[src/rtl/intr_entry_seq_pkg.sv]
// Shared definitions for the interrupt entry/exit sequencer: exception codes,
// SPR numbers, MSR bit masks ([0:31] bit order) and the sequencer state encoding.
package intr_entry_seq_pkg;

    localparam int ExcepCode_WIDTH = 4;

    localparam logic [ExcepCode_WIDTH-1:0] ExcepCode_NONE  = 4'd0;
    localparam logic [ExcepCode_WIDTH-1:0] ExcepCode_SC    = 4'd1;
    localparam logic [ExcepCode_WIDTH-1:0] ExcepCode_DSI   = 4'd2;
    localparam logic [ExcepCode_WIDTH-1:0] ExcepCode_DMISS = 4'd3;
    localparam logic [ExcepCode_WIDTH-1:0] ExcepCode_ISI   = 4'd4;
    localparam logic [ExcepCode_WIDTH-1:0] ExcepCode_DEV0  = 4'd5;
    localparam logic [ExcepCode_WIDTH-1:0] ExcepCode_PROG  = 4'd6;
    localparam logic [ExcepCode_WIDTH-1:0] ExcepCode_EXT   = 4'd7;

    localparam logic [9:0] SPRN_SRR0 = 10'd26;
    localparam logic [9:0] SPRN_SRR1 = 10'd27;
    localparam logic [9:0] SPRN_DEAR = 10'd61;

    localparam logic [31:0] MSR_EE = 32'h0000_8000;
    localparam logic [31:0] MSR_PR = 32'h0000_4000;
    localparam logic [31:0] MSR_IS = 32'h0000_0020;
    localparam logic [31:0] MSR_DS = 32'h0000_0010;

    localparam int IES_W = 4;
    localparam logic [IES_W-1:0] IES_IDLE  = 4'd0;
    localparam logic [IES_W-1:0] IES_FLUSH = 4'd1;
    localparam logic [IES_W-1:0] IES_SAVE0 = 4'd2;
    localparam logic [IES_W-1:0] IES_SAVE1 = 4'd3;
    localparam logic [IES_W-1:0] IES_SAVED = 4'd4;
    localparam logic [IES_W-1:0] IES_MSRUP = 4'd5;
    localparam logic [IES_W-1:0] IES_REDIR = 4'd6;
    localparam logic [IES_W-1:0] IES_RFI0  = 4'd7;
    localparam logic [IES_W-1:0] IES_RFI1  = 4'd8;

    function automatic logic is_dear_code(input logic [ExcepCode_WIDTH-1:0] code);
        return (code == ExcepCode_DSI) || (code == ExcepCode_DMISS);
    endfunction

endpackage

[src/rtl/intr_entry_seq.sv]
// Interrupt entry/exit sequencer: drains the pipe, saves SRR0/SRR1 (and DEAR when
// INTR_DEAR_SAVE_EN is defined), masks MSR, redirects fetch; also sequences rfi.
module intr_entry_seq
    import intr_entry_seq_pkg::*;
#(
    parameter logic [31:0] MSR_CLR_MASK = 32'h0000_C030,
    parameter logic [31:0] SC_PC_INC    = 32'd4
) (
    input  logic                       clk,
    input  logic                       rst,
    input  logic [ExcepCode_WIDTH-1:0] excep_code,
    input  logic [31:0]                intr_entry_addr,
    input  logic [31:0]                excep_pc,
    input  logic [31:0]                excep_dear,
    input  logic [31:0]                msr_in,
    input  logic                       pipe_empty,
    input  logic                       rfi_req,
    input  logic [31:0]                srr0_in,
    input  logic [31:0]                srr1_in,
    output logic                       flush,
    output logic                       busy,
    output logic                       spr_wr,
    output logic [9:0]                 spr_addr,
    output logic [31:0]                spr_wd,
    output logic                       msr_wr,
    output logic [31:0]                msr_wd,
    output logic                       npc_wr,
    output logic [31:0]                npc,
    output logic                       ack,
    output logic                       rfi_done
);

    logic [IES_W-1:0]           r_state;
    logic [IES_W-1:0]           w_next;
    logic [ExcepCode_WIDTH-1:0] r_code;
    logic [31:0]                r_pc;
    logic [31:0]                r_msr;
    logic [31:0]                r_vec;
    logic [31:0]                r_srr0;
    logic [31:0]                r_srr1;
    logic                       w_exc_pending;
    logic [31:0]                w_srr0_wd;

`ifdef INTR_DEAR_SAVE_EN
    logic [31:0]                r_dear;
`else
    logic                       w_unused_dear;
    assign w_unused_dear = ^excep_dear;
`endif

    assign w_exc_pending = (excep_code != ExcepCode_NONE);
    assign w_srr0_wd     = r_pc + ((r_code == ExcepCode_SC) ? SC_PC_INC : 32'd0);

    always_ff @(posedge clk) begin
        if (rst) begin
            r_state <= IES_IDLE;
        end else begin
            r_state <= w_next;
        end
    end

    // Context is captured only on the IDLE exit; later input changes are ignored.
    always_ff @(posedge clk) begin
        if (r_state == IES_IDLE) begin
            if (w_exc_pending) begin
                r_code <= excep_code;
                r_pc   <= excep_pc;
                r_msr  <= msr_in;
                r_vec  <= intr_entry_addr;
`ifdef INTR_DEAR_SAVE_EN
                r_dear <= excep_dear;
`endif
            end else if (rfi_req) begin
                r_srr0 <= srr0_in;
                r_srr1 <= srr1_in;
            end
        end
    end

    always_comb begin
        w_next = IES_IDLE;
        case (r_state)
            IES_IDLE: begin
                if (w_exc_pending) begin
                    w_next = IES_FLUSH;
                end else if (rfi_req) begin
                    w_next = IES_RFI0;
                end
            end
            IES_FLUSH: w_next = pipe_empty ? IES_SAVE0 : IES_FLUSH;
            IES_SAVE0: w_next = IES_SAVE1;
`ifdef INTR_DEAR_SAVE_EN
            IES_SAVE1: w_next = is_dear_code(r_code) ? IES_SAVED : IES_MSRUP;
            IES_SAVED: w_next = IES_MSRUP;
`else
            IES_SAVE1: w_next = IES_MSRUP;
`endif
            IES_MSRUP: w_next = IES_REDIR;
            IES_REDIR: w_next = IES_IDLE;
            IES_RFI0:  w_next = IES_RFI1;
            IES_RFI1:  w_next = IES_IDLE;
            default:   w_next = IES_IDLE;
        endcase
    end

    // Outputs decode from state and captured context only, so a reset drops them at once.
    always_comb begin
        flush    = 1'b0;
        busy     = 1'b0;
        spr_wr   = 1'b0;
        spr_addr = 10'd0;
        spr_wd   = 32'd0;
        msr_wr   = 1'b0;
        msr_wd   = 32'd0;
        npc_wr   = 1'b0;
        npc      = 32'd0;
        ack      = 1'b0;
        rfi_done = 1'b0;
        case (r_state)
            IES_FLUSH: begin
                flush = 1'b1;
                busy  = 1'b1;
            end
            IES_SAVE0: begin
                flush    = 1'b1;
                busy     = 1'b1;
                spr_wr   = 1'b1;
                spr_addr = SPRN_SRR0;
                spr_wd   = w_srr0_wd;
            end
            IES_SAVE1: begin
                flush    = 1'b1;
                busy     = 1'b1;
                spr_wr   = 1'b1;
                spr_addr = SPRN_SRR1;
                spr_wd   = r_msr;
            end
`ifdef INTR_DEAR_SAVE_EN
            IES_SAVED: begin
                flush    = 1'b1;
                busy     = 1'b1;
                spr_wr   = 1'b1;
                spr_addr = SPRN_DEAR;
                spr_wd   = r_dear;
            end
`endif
            IES_MSRUP: begin
                flush  = 1'b1;
                busy   = 1'b1;
                msr_wr = 1'b1;
                msr_wd = r_msr & ~MSR_CLR_MASK;
            end
            IES_REDIR: begin
                flush  = 1'b1;
                busy   = 1'b1;
                npc_wr = 1'b1;
                npc    = r_vec;
                ack    = 1'b1;
            end
            IES_RFI0: begin
                busy   = 1'b1;
                msr_wr = 1'b1;
                msr_wd = r_srr1;
            end
            IES_RFI1: begin
                busy     = 1'b1;
                npc_wr   = 1'b1;
                npc      = r_srr0;
                rfi_done = 1'b1;
            end
            default: ;
        endcase
    end

endmodule
[config.mk]
export PLATFORM = ihp-sg13g2
export DESIGN_NAME = intr_entry_seq
export DESIGN_NICKNAME = d
export VERILOG_FILES = /design/src/rtl/intr_entry_seq_pkg.sv /design/src/rtl/intr_entry_seq.sv
export SDC_FILE = /design/constraint.sdc
export NUM_CORES = 1
export LEC_CHECK = 0
export ABC_AREA = 0
export BUFFER_PORTS_ARGS = -buffer_cell sg13g2_buf_2
export CAP_MARGIN = 30
export CORE_MARGIN = 20
export CORE_UTILIZATION = 30
export CTS_BUF_LIST = sg13g2_buf_4 sg13g2_buf_8
export DETAILED_ROUTE_END_ITERATION = 6
export PLACE_DENSITY = 0.51
export SYNTH_ARGS = -nofsm -noshare
export SYNTH_HDL_FRONTEND = slang
export SYNTH_SLANG_ARGS = --single-unit
[constraint.sdc]
create_clock -name clk -period 1.4 [get_ports clk]
set_input_delay 0.07 -clock clk [delete_from_list [all_inputs] [get_ports clk]]
set_output_delay 0.07 -clock clk [all_outputs]
set_load 0.01 [all_outputs]
# == Word level (Yosys, flattened, before mapping) ==
# Index checks and enable logic that the tools add are counted.
# classes
addsub,1
multipliers,0
n_div,0
n_lt_le_gt_ge,0
n_eq_ne,8
shift,0
n_mux,16
bitwise,1
reduce_logical,9
# ops
op,n
$pmux W32 S2,3
$add A32 B3 Y32,1
$pmux W4 S6,1
$eq A4 B3 Y1 const B,3
$pmux W5 S2,1
$mux W3,3
$eq A4 B1 Y1 const B,2
$eq A4 B2 Y1 const B,2
$mux W1,7
$reduce_or A7 Y1,1
$reduce_or A2 Y1,3
$reduce_or A5 Y1,1
$eq A4 B4 Y1 const B,1
$logic_not A4 Y1,1
$reduce_bool A4 Y1,1
$reduce_and A3 Y1,1
$mux W2,1
$reduce_and A2 Y1,1
$not A1 Y1,1
# totals
register_bits,168
latchBits,0
ram_bits,0
mem_bits_ro,0
in_bits,200
output_inout_bits,113
elab_cells,42
memories,0

# == Logic depth before layout (Yosys ltp) ==
# Gate-level depths: netlist of the first run.
# logic_depth
ltp_word,4
depth_mapped,8
depth_no_buf,5

# == Least setup slack after synthesis of the first run ==
# Ideal clock, no wire load.
# synth_timing
path_type,reg-to-output
startpoint,register r_pc[7]
endpoint,output port spr_wd[17]
t_arrival_ns,1.112
required_time_ns,1.330
setup_slack_ns,0.218
stages_incl_launch_ff,9
path_buffers,3
cell_sequence,dfrbpq_1 and2_1 buf_2 and4_1 buf_2 buf_2 nand4_1 xor2_1 o21ai_1
# synth_via
elab_chain_cells,2
# synth_lines
item,line,text
start: declaration,intr_entry_seq.sv:36,logic [31:0] r_pc;
start signal: assignment,intr_entry_seq.sv:67,r_pc <= excep_pc;
$add A32 B3 Y32,intr_entry_seq.sv:52,assign w_srr0_wd = r_pc + ((r_code == ExcepCode_SC) ? SC_PC_INC : 32'd0);
$pmux W32 S2,intr_entry_seq.sv:119,case (r_state)
end: declaration,intr_entry_seq.sv:24,"output logic [31:0] spr_wd,"
# No other way between the ends.

# == Worst setup path in the final report of the first run ==
# layout_timing
startpoint,register r_pc[18]
endpoint,output port spr_wd[21]
# Same word-level chain as after synthesis.

==> results of run 1 <==
-- registers in the layout, summed over array words and instances, names as in the netlist --
register / cells
r_msr: 32
r_srr0: 32
r_srr1: 32
r_code: 4
r_vec: 32
r_state: 4
r_pc: 32
-- worst max-delay path, delay by kind of cell, from the launching register on --
family / cells / cell delay, ps
simple gates: 3 / 510
buf+inv: 2 / 260
xor+xnor: 1 / 110
flops: 1 / 210
compound gates: 1 / 170
-- cell type report --
| type | instances | area (sq um) |
|---|---|---|
| Multi-Input combinational cell | 419 | 5690 |
| Clock buffer | 49 | 1160 |
| Sequential cell | 168 | 8240 |
| Clock inverter | 8 | 43.5 |
| Inverter | 72 | 405 |
| Timing Repair Buffer | 592 | 7480 |
| Tie cell | 174 | 1260 |
| Fill cell | 2775 | 24500 |
-- cells in the final DEF (no fill, tap or decap), types with 5 or more instances in the layout --
master / synthesis / routed
a22oi_1: 65 / 65
and2_1: 14 / 14
buf_1: 33 / 69
buf_16: 0 / 12
buf_2: 12 / 298
buf_4: 2 / 10
buf_8: 14 / 87
dfrbpq_1: 168 / 162
dfrbpq_2: 0 / 6
dlygate4sd3_1: 0 / 165
inv_1: 72 / 79
mux2_1: 165 / 165
nand2_1: 40 / 34
nand2_2: 0 / 6
nand3_1: 15 / 15
nand4_1: 19 / 19
nor2_2: 0 / 5
o21ai_1: 30 / 30
tiehi: 1 / 168
tielo: 1 / 6
xor2_1: 23 / 23
-- what timing repair did --
action | CTS | global route
pin swaps | 41 | 89
setup buffers | 34 | 16
hold endpoints to repair | 168 | 0
endpoints found under the setup margin | 100 | 143
resized for setup | 73 | 65
hold buffers | 165 | 0
-- layer usage --
layer   GRT usage [%]  wire length, microns  part of all wire (%)  vias to the layer above
Metal5              0                     0                     0                        -
Metal4          0.151                  1050                   2.5                        0
Metal3           12.6                 18600                    45                      118
Metal2           18.4                 21400                    52                     3333
Metal1              -                     -                     -                     4000
-- kinds of logic (layout without fill, tap and decap cells) --
kind of cell              count (synthesis)  in the layout  share of synthesized area [%]
DFF                                     168            168                           55.0
xor gates and xnor gates                 26             26                           2.52
AOI/OAI and AO/OA                        98             98                           6.78
muxes                                   165            165                           20.0
other                                     2            174                         0.0971
and+or+nand+nor                         130            130                           8.19
buffers and inverters                   133            721                           7.35
-- path summary, 6_finish.rpt --
path,start,to
setup / recovery,r_pc[18]$_DFFE_PP_,spr_wd[21]
hold / removal,pipe_empty,r_state[0]$_SDFF_PP0_
setup reg to reg,r_state[1]$_SDFF_PP0_,r_vec[10]$_DFFE_PP_
hold reg to reg,r_vec[23]$_DFFE_PP_,r_vec[23]$_DFFE_PP_
-- where the power goes --
group | internal, mW | switching [mW]
logic | 1.49 | 0.819
clock network | 2.58 | 1.54
registers | 7.90 | 0.463
total | 12.0 | 2.82
-- stage by stage --
step | worst slack, ps | hold WS (ps) | TNS [ps] | utilization, % | cell area, sq um
5_1_grt | -388 | 84.7 | -9750 | 49.7 | 24300
6_report | -245 | 102 | -3200 | 49.7 | 24300
4_1_cts | -245 | 73.8 | -3880 | 48.3 | 23600
3_3_place_gp | 39.5 | 215 | 0 | 39.1 | 19100
3_5_place_dp | 21.1 | 217 | 0 | 39.1 | 19100
2_1_floorplan | 218 | 129 | 0 | - | 16200
==> results_dict.tcl, run 1 <==
set metrics [dict create \
    slew_headroom_pct 89.3 \
    end_kind "output port" \
    power.density_mw_per_mm2 609 \
    synth_seq_area_share_pct 55.0 \
    totalWireLength_microns 41100 \
    setup_violations 25 \
    route.detailed.drc 0 \
    track_usage_pct 7.62 \
    grt_max_degree 17 \
    max_stage_delay_ps 220 \
    fin_cells 1482 \
    status "complete, but fails checks" \
    area_growth_pct 62.4 \
    row_count 58 \
    critPathMaxFanout 5 \
    grt_setup_unrepaired "yes" \
    final-hold-violation-count 0 \
    fin_crit_ps 1650 \
    worstMarginPinSlew_ps 268 \
    cts_tree "built" \
    r2r_slack_ps 100 \
    core-area_sq_mm 0.0488 \
    die_w_microns 263 \
    p_total_mw 14.8 \
    fmax_mhz 608 \
    ys_types 33 \
    cap_violations 0 \
    grt_overflow 0 \
    vias 7451 \
    path_cells "nand3_1, nor3_2, buf_1, nand3_1, xor2_1, o21ai_1, buf_2" \
    grt_pass1_wl_microns 58900 \
    drv_fanout 1 \
    critPathArrivalTime_ps 1580 \
    grt_pass1_vias 8061 \
    n_antenna_cell 0 \
    synth_area_leader_cell "dfrbpq_1" \
    die_y_microns 263 \
    post-dp-hpwl_microns 31500 \
    critical_path.most_common_cell "nand3_1" \
    place_inst 1213 \
    cts_buffers 49 \
    min_path_type "input pin to register" \
    wire_per_inst_microns 27.7 \
    viasPerCell 5.03 \
    avgSynthCellArea_sq_um 20.7 \
    dieArea_sq_mm 0.0693 \
    worst_r2r_path_depth 7 \
    clkTransAtPathRegs_ps 30 \
    clkLatencyLatePin_ps 300 \
    period_share_pct 118 \
    portBuffers 274 \
    critPathSlowestCell "nand3_1" \
    cts_root_buf "buf_8" \
    clock_path_buffers 3 \
    drt_iter0_drc 240 \
    initial_core_util_pct 30.6 \
    fin_nets 1676 \
    violations "fanout limit, setup timing" \
    irDropWorstVdd_mv 19.2 \
    slew_viol_final 0 \
    drt_pre_antenna_iters 4 \
    min_path_cells 4 \
    gp_congestion 0.549 \
    finalWorstSetupSlack_ps -245 \
    synth_flop_cell "dfrbpq_1" \
    ioPinCount 313 \
    synthCells 722 \
    tap-cell-count 0 \
    critPathKind "register to output port" \
    cts_num_sinks 168 \
    grt_antenna_before_repair 0 \
    synthesis.area_sq_mm 0.0150 \
    crit_required_ps 1330 \
    yosysWarningCount 1 \
    synth_top_area_share_pct 55.0 \
    cellLeakagePower_nw 1750 \
    synth_common_cells "dfrbpq_1 (168), mux2_1 (165), inv_1 (72), a22oi_1 (65), nand2_1 (40)" \
    synth.most_common_cell "dfrbpq_1" \
    drive_gt1_share_pct 29.4 \
    htreeDepth 5 \
    synthTopCellsByArea "dfrbpq_1 (55%), mux2_1 (20%), a22oi_1 (4.7%), inv_1 (2.6%), xor2_1 (2.2%)" \
    ant_nets 0 \
    skew_ps 6.38 \
    ys_ff_latch 168 \
    crit_path_start_kind "register" \
]
No activity file was read; power rests on OpenSTA's default activity.
==> inputs of run 2 (changes only) <==
--- a/config.mk
+++ b/config.mk
@@ -8,11 +8,13 @@
 export ABC_AREA = 0
 export BUFFER_PORTS_ARGS = -buffer_cell sg13g2_buf_2
 export CAP_MARGIN = 30
+export CELL_PAD_IN_SITES_DETAIL_PLACEMENT = 1
+export CELL_PAD_IN_SITES_GLOBAL_PLACEMENT = 1
 export CORE_MARGIN = 20
 export CORE_UTILIZATION = 30
 export CTS_BUF_LIST = sg13g2_buf_4 sg13g2_buf_8
 export DETAILED_ROUTE_END_ITERATION = 6
-export PLACE_DENSITY = 0.51
+export PLACE_DENSITY = 0.62
 export SYNTH_ARGS = -nofsm -noshare
 export SYNTH_HDL_FRONTEND = slang
 export SYNTH_SLANG_ARGS = --single-unit
==> run 2 against run 1 <==
The run still ends with fanout limit, setup timing unresolved. Power increased by 0.80%. Combinational power increased by 5%. Clock power decreased by 1%. Critical endpoint is now r_code[3]$_DFFE_PP_. Largest power group unchanged. Highest routed layer unchanged.
==> results_dict.tcl, run 2 (synthesis gave the netlist of run 1 again) <==
set metrics [dict create \
    status "complete, but fails checks" \
    violations "fanout limit, setup timing" \
    cap_violations 0 \
    viasPerCell 5.04 \
    crit_family "buffers and inverters" \
    skew_ps 8.82 \
    vias 7624 \
    post-dp-hpwl_microns 32500 \
    drive_gt1_share_pct 30.9 \
    worstMarginPinSlew_ps 205 \
    finalInstanceArea_sq_mm 0.0246 \
    row_count 58 \
    post-place-ws_ps -225 \
    finalWorstSetupSlack_ps -390 \
    path_cells "buf_1, buf_1, buf_1, buf_1, buf_1, buf_1, buf_1, buf_1, buf_1, buf_1, buf_1, buf_1, buf_1, buf_1, buf_1, buf_1, buf_1, buf_1, buf_1, buf_1, a22oi_1, inv_1" \
    grt.busiest_layer "Metal2" \
    setup_violations 62 \
    grt_pass1_vias 8225 \
    grt_setup_unrepaired "yes" \
    die_w_microns 263 \
    most-common-layout-cells "buf_2 (305), tiehi (168), mux2_1 (165), dlygate4sd3_1 (165), dfrbpq_1 (152)" \
    ant_nets 0 \
    critPathSlowestCell "dfrbpq_1" \
    grt_pass1_wl_microns 63600 \
    slew_viol_final 0 \
    metal3_usage_pct 12.6 \
    drt_pre_antenna_iters 4 \
    end_kind "register" \
    crit_path_start_kind "register" \
    cts_root_buf "buf_8" \
    route.detailed.drc 0 \
    htreeDepth 5 \
    power.density_mw_per_mm2 605 \
    grtUsagemetal2_pct 21.1 \
    postPlaceCellArea_sq_mm 0.0190 \
    grt_antenna_before_repair 0 \
    path_buf_inv 21 \
    area_growth_pct 64.8 \
    critPathArrivalTime_ps 1980 \
    crit_required_ps 1590 \
    tap-cell-count 0 \
    initial_core_util_pct 30.6 \
    fmax_mhz 559 \
    slew_headroom_pct 91.8 \
    drv_fanout 1 \
    ioPinCount 313 \
    cts_num_sinks 168 \
    clock_path_buffers 3 \
    grt_max_degree 17 \
    critPathKind "register to register" \
    critPathMaxFanout 2 \
    cts_tree "built" \
    hp-start "pipe_empty" \
    max_stage_delay_ps 180 \
    use_metal4_pct 0.163 \
    nFillCells 3179 \
    track_usage_pct 8.22 \
    clkTransAtPathRegs_ps 30 \
    irDropWorstVdd_mv 9.80 \
    n_antenna_cell 0 \
    min_path_type "input pin to register" \
    drt_iter0_drc 267 \
    die_y_microns 263 \
    critical_path.most_common_cell "buf_1" \
    fin_nets 1706 \
    wire_per_inst_microns 29.9 \
    core-area_sq_mm 0.0488 \
    fin_crit_ps 1790 \
    final-hold-violation-count 0 \
    portBuffers 274 \
    cellLeakagePower_nw 1600 \
    final_common_cell "buf_2" \
    setup_tns_ps -5470 \
    cts_buffers 49 \
    clkLatencyLatePin_ps 310 \
    gp_congestion 0.564 \
    totalWireLength_microns 45300 \
    grt_overflow 0 \
    period_share_pct 128 \
    r2r_start "r_code[3]$_DFFE_PP_" \
    crit_start "r_code[3]$_DFFE_PP_" \
    dieArea_sq_mm 0.0693 \
]
==> run 2: area by class of cell <==
cell class / instances / area [sq um] / share of cell area [%]
clock buffers: 49 / 1160 / 4.69
clock inverters: 8 / 43.5 / 0.177
inverters: 72 / 425 / 1.72
multi-input cells: 419 / 5740 / 23.3
flip-flops and latches: 168 / 8260 / 33.5
tie cells: 174 / 1260 / 5.12
repair buffers: 622 / 7770 / 31.5
==> run 2: final timing paths <==
path,cells past startpoint,endpoint,slack (ps)
worst max-delay path,22,r_code[3]$_DFFE_PP_,-390
worst min-delay path,4,r_state[0]$_SDFF_PP0_,110
worst max register to register,22,r_code[3]$_DFFE_PP_,-390
worst min register to register,1,r_vec[13]$_DFFE_PP_,320
==> run 2: repair_timing <==
item	in CTS	in global routing
gates cloned	0	0
endpoints found under the hold margin	168	0
pin swaps	40	89
setup buffers	41	46
endpoints found under the setup margin	117	107
resized for setup	89	82
hold buffers	165	0
==> run 2: routing by layer <==
metal / vias up / wire, microns / share of wire, %
Metal5: - / 0 / 0
Metal2: 3482 / 25400 / 56
Metal1: 4048 / - / -
Metal4: 0 / 907 / 2.0
Metal3: 94 / 18900 / 42
==> run 2: worst min-delay path, stage by stage <==
cell    delay (ps)
buf_2           60
mux2_1          90
and3_1         120
nor3_1          30
==> run 2: power breakdown <==
group	switching (mW)	internal [mW]
clock	1.50	2.58
combinational	0.893	1.53
sequential	0.485	7.92
==> run 2: through the flow <==
step	utilization (%)	power (mW)	hold slack, ps	std cells
finish	50.5	14.9	110	1512
detailed placement	39.0	10.3	208	1208
floorplan	-	9.55	129	894
CTS	48.7	14.8	86.3	1471
global route	50.5	15.5	106	1512
global placement	39.0	10.2	207	1206
==> inputs of run 3 (changes only) <==
--- a/config.mk
+++ b/config.mk
@@ -15,6 +15,7 @@
 export CTS_BUF_LIST = sg13g2_buf_4 sg13g2_buf_8
 export DETAILED_ROUTE_END_ITERATION = 6
 export PLACE_DENSITY = 0.62
+export SKIP_LAST_GASP = 1
 export SYNTH_ARGS = -nofsm -noshare
 export SYNTH_HDL_FRONTEND = slang
 export SYNTH_SLANG_ARGS = --single-unit
==> run 3 against run 2 <==
The run still ends with fanout limit, setup timing unresolved. First-iteration DRC count is 0.75% higher. Power about the same. Hold slack about the same. Sequential cell count stayed put. Count of clock-buffer cells in the layout did not move. Clock skew is essentially flat. Routed wire length is essentially flat. Setup slack gained 54 ps.
==> results_dict.tcl, run 3 (synthesis gave the netlist of run 1 again) <==
set metrics [dict create \
    initial_core_util_pct 30.6 \
    cellLeakagePower_nw 1600 \
    htreeDepth 5 \
    dieArea_sq_mm 0.0693 \
    clkLatencyLatePin_ps 310 \
    crit_family "buffers and inverters" \
    fin_cells 1515 \
    rr_endpoint "r_code[3]$_DFFE_PP_" \
    critPathMaxFanout 2 \
    critical_path.most_common_cell "buf_1" \
    track_usage_pct 8.22 \
    totalWireLength_microns 45200 \
    min_path_type "input pin to register" \
    power.density_mw_per_mm2 605 \
    r2r_start "r_code[3]$_DFFE_PP_" \
    grt_pass1_wl_microns 63600 \
    end_kind "register" \
    row_count 58 \
    metal2_length_microns 25300 \
    drt_pre_antenna_iters 4 \
    die_y_microns 263 \
    finalInstanceArea_sq_mm 0.0246 \
    cts_tree "built" \
    worstMarginPinSlew_ps 241 \
    fmax_mhz 576 \
    crit_required_ps 1590 \
    r2r_slack_ps -340 \
    crit_path_end "r_code[3]$_DFFE_PP_" \
    grt_pass1_vias 8249 \
    area_growth_pct 64.6 \
    period_share_pct 124 \
    drv_fanout 1 \
    worst_r2r_path_depth 22 \
    grt_setup_unrepaired "yes" \
    core-area_sq_mm 0.0488 \
    area.sequential_sq_mm 0.00826 \
    nFillCells 3178 \
    critPathArrivalTime_ps 1920 \
    grt_antenna_before_repair 0 \
    path_cells "buf_1, buf_1, buf_1, buf_1, buf_1, buf_1, buf_1, buf_1, buf_1, buf_1, buf_1, buf_1, buf_1, buf_1, buf_1, buf_1, buf_1, buf_1, buf_1, buf_1, a22oi_1, inv_1" \
    tap-cell-count 0 \
    gp_congestion 0.564 \
    place_inst 1208 \
    fin_crit_ps 1740 \
    setup_violations 79 \
    grt_overflow 0 \
    ioPinCount 313 \
    p_total_mw 14.9 \
    final-hold-violation-count 0 \
    viasPerCell 5.05 \
    slew_headroom_pct 90.4 \
    irDropWorstVdd_mv 10.4 \
    cts_root_buf "buf_8" \
    wire_per_inst_microns 29.8 \
    drive_gt1_share_pct 30.0 \
    violations "fanout limit, setup timing" \
    metal3_length_microns 19000 \
    slew_viol_final 0 \
    ant_nets 0 \
    drt_iter0_drc 269 \
    cts_num_sinks 168 \
    fin_nets 1709 \
    portBuffers 274 \
    max_stage_delay_ps 180 \
    most-common-layout-cells "buf_2 (297), tiehi (168), mux2_1 (165), dlygate4sd3_1 (165), dfrbpq_1 (152)" \
    cap_violations 0 \
    whs_ps 110 \
    n_antenna_cell 0 \
    path_buf_inv 21 \
    multiInputGateArea_sq_mm 0.00573 \
    crit_start "r_code[3]$_DFFE_PP_" \
    status "complete, but fails checks" \
    postPlaceCellArea_sq_mm 0.0190 \
    crit_path_start_kind "register" \
    critPathKind "register to register" \
    clock_path_buffers 3 \
    clkTransAtPathRegs_ps 30 \
    post-dp-hpwl_microns 32500 \
    final_common_cell "buf_2" \
    vias 7653 \
    route.detailed.drc 0 \
    critPathSlowestCell "dfrbpq_1" \
    crit_cells 22 \
    die_w_microns 263 \
    grt_max_degree 17 \
    cts_buffers 49 \
    finalWorstSetupSlack_ps -336 \
    skew_ps 8.78 \
    wl_metal4_microns 923 \
]
[run 3: worst register-to-register path: cells and delay by family, from the launching register on]
family	cells	stage delay (ps)
buf+inv	21	1380
flops	1	180
compound gates	1	60
[run 3: worst min-delay path by stage]
stage,start,end,slack [ps],cells past startpoint
floorplan,rst,r_state[3]$_SDFF_PP0_,130,1
global placement,rst,r_state[3]$_SDFF_PP0_,210,2
detailed placement,rst,r_state[3]$_SDFF_PP0_,210,2
CTS,pipe_empty,r_state[0]$_SDFF_PP0_,90,4
global route,pipe_empty,r_state[0]$_SDFF_PP0_,110,4
finish,pipe_empty,r_state[0]$_SDFF_PP0_,110,4
[run 3: layout make-up]
cell class / count / area share [%]
clock buffer: 49 / 4.69
clock inverter: 8 / 0.177
inverter: 72 / 1.65
multi-input combinational: 419 / 23.3
sequential: 168 / 33.5
tie: 174 / 5.13
timing repair buffer: 625 / 31.5
[run 3: per-stage QoR]
step	utilization, %	setup WS (ps)	TNS (ps)
CTS	48.6	-190	-4630
finish	50.4	-336	-6030
floorplan	-	218	0
global placement	39.0	35.7	0
global route	50.4	-538	-17260
detailed placement	39.0	-225	-1820
[run 3: where the power goes]
group	switching (mW)	internal [mW]
Combinational	0.892	1.54
Sequential	0.484	7.92
Clock	1.49	2.58
Total	2.86	12.0
[run 3: timing repair]
| item | in CTS | in global routing |
|---|---|---|
| resized for setup | 83 | 76 |
| endpoints found under the hold margin | 168 | 0 |
| setup buffers | 41 | 50 |
| hold buffers | 165 | 0 |
| pin swaps | 37 | 85 |
| endpoints found under the setup margin | 117 | 107 |
[run 3: routing by layer]
layer	GRT usage (%)	part of all wire (%)
Metal5	0	0
Metal4	0.163	2.0
Metal3	12.6	42
Metal2	21.1	56
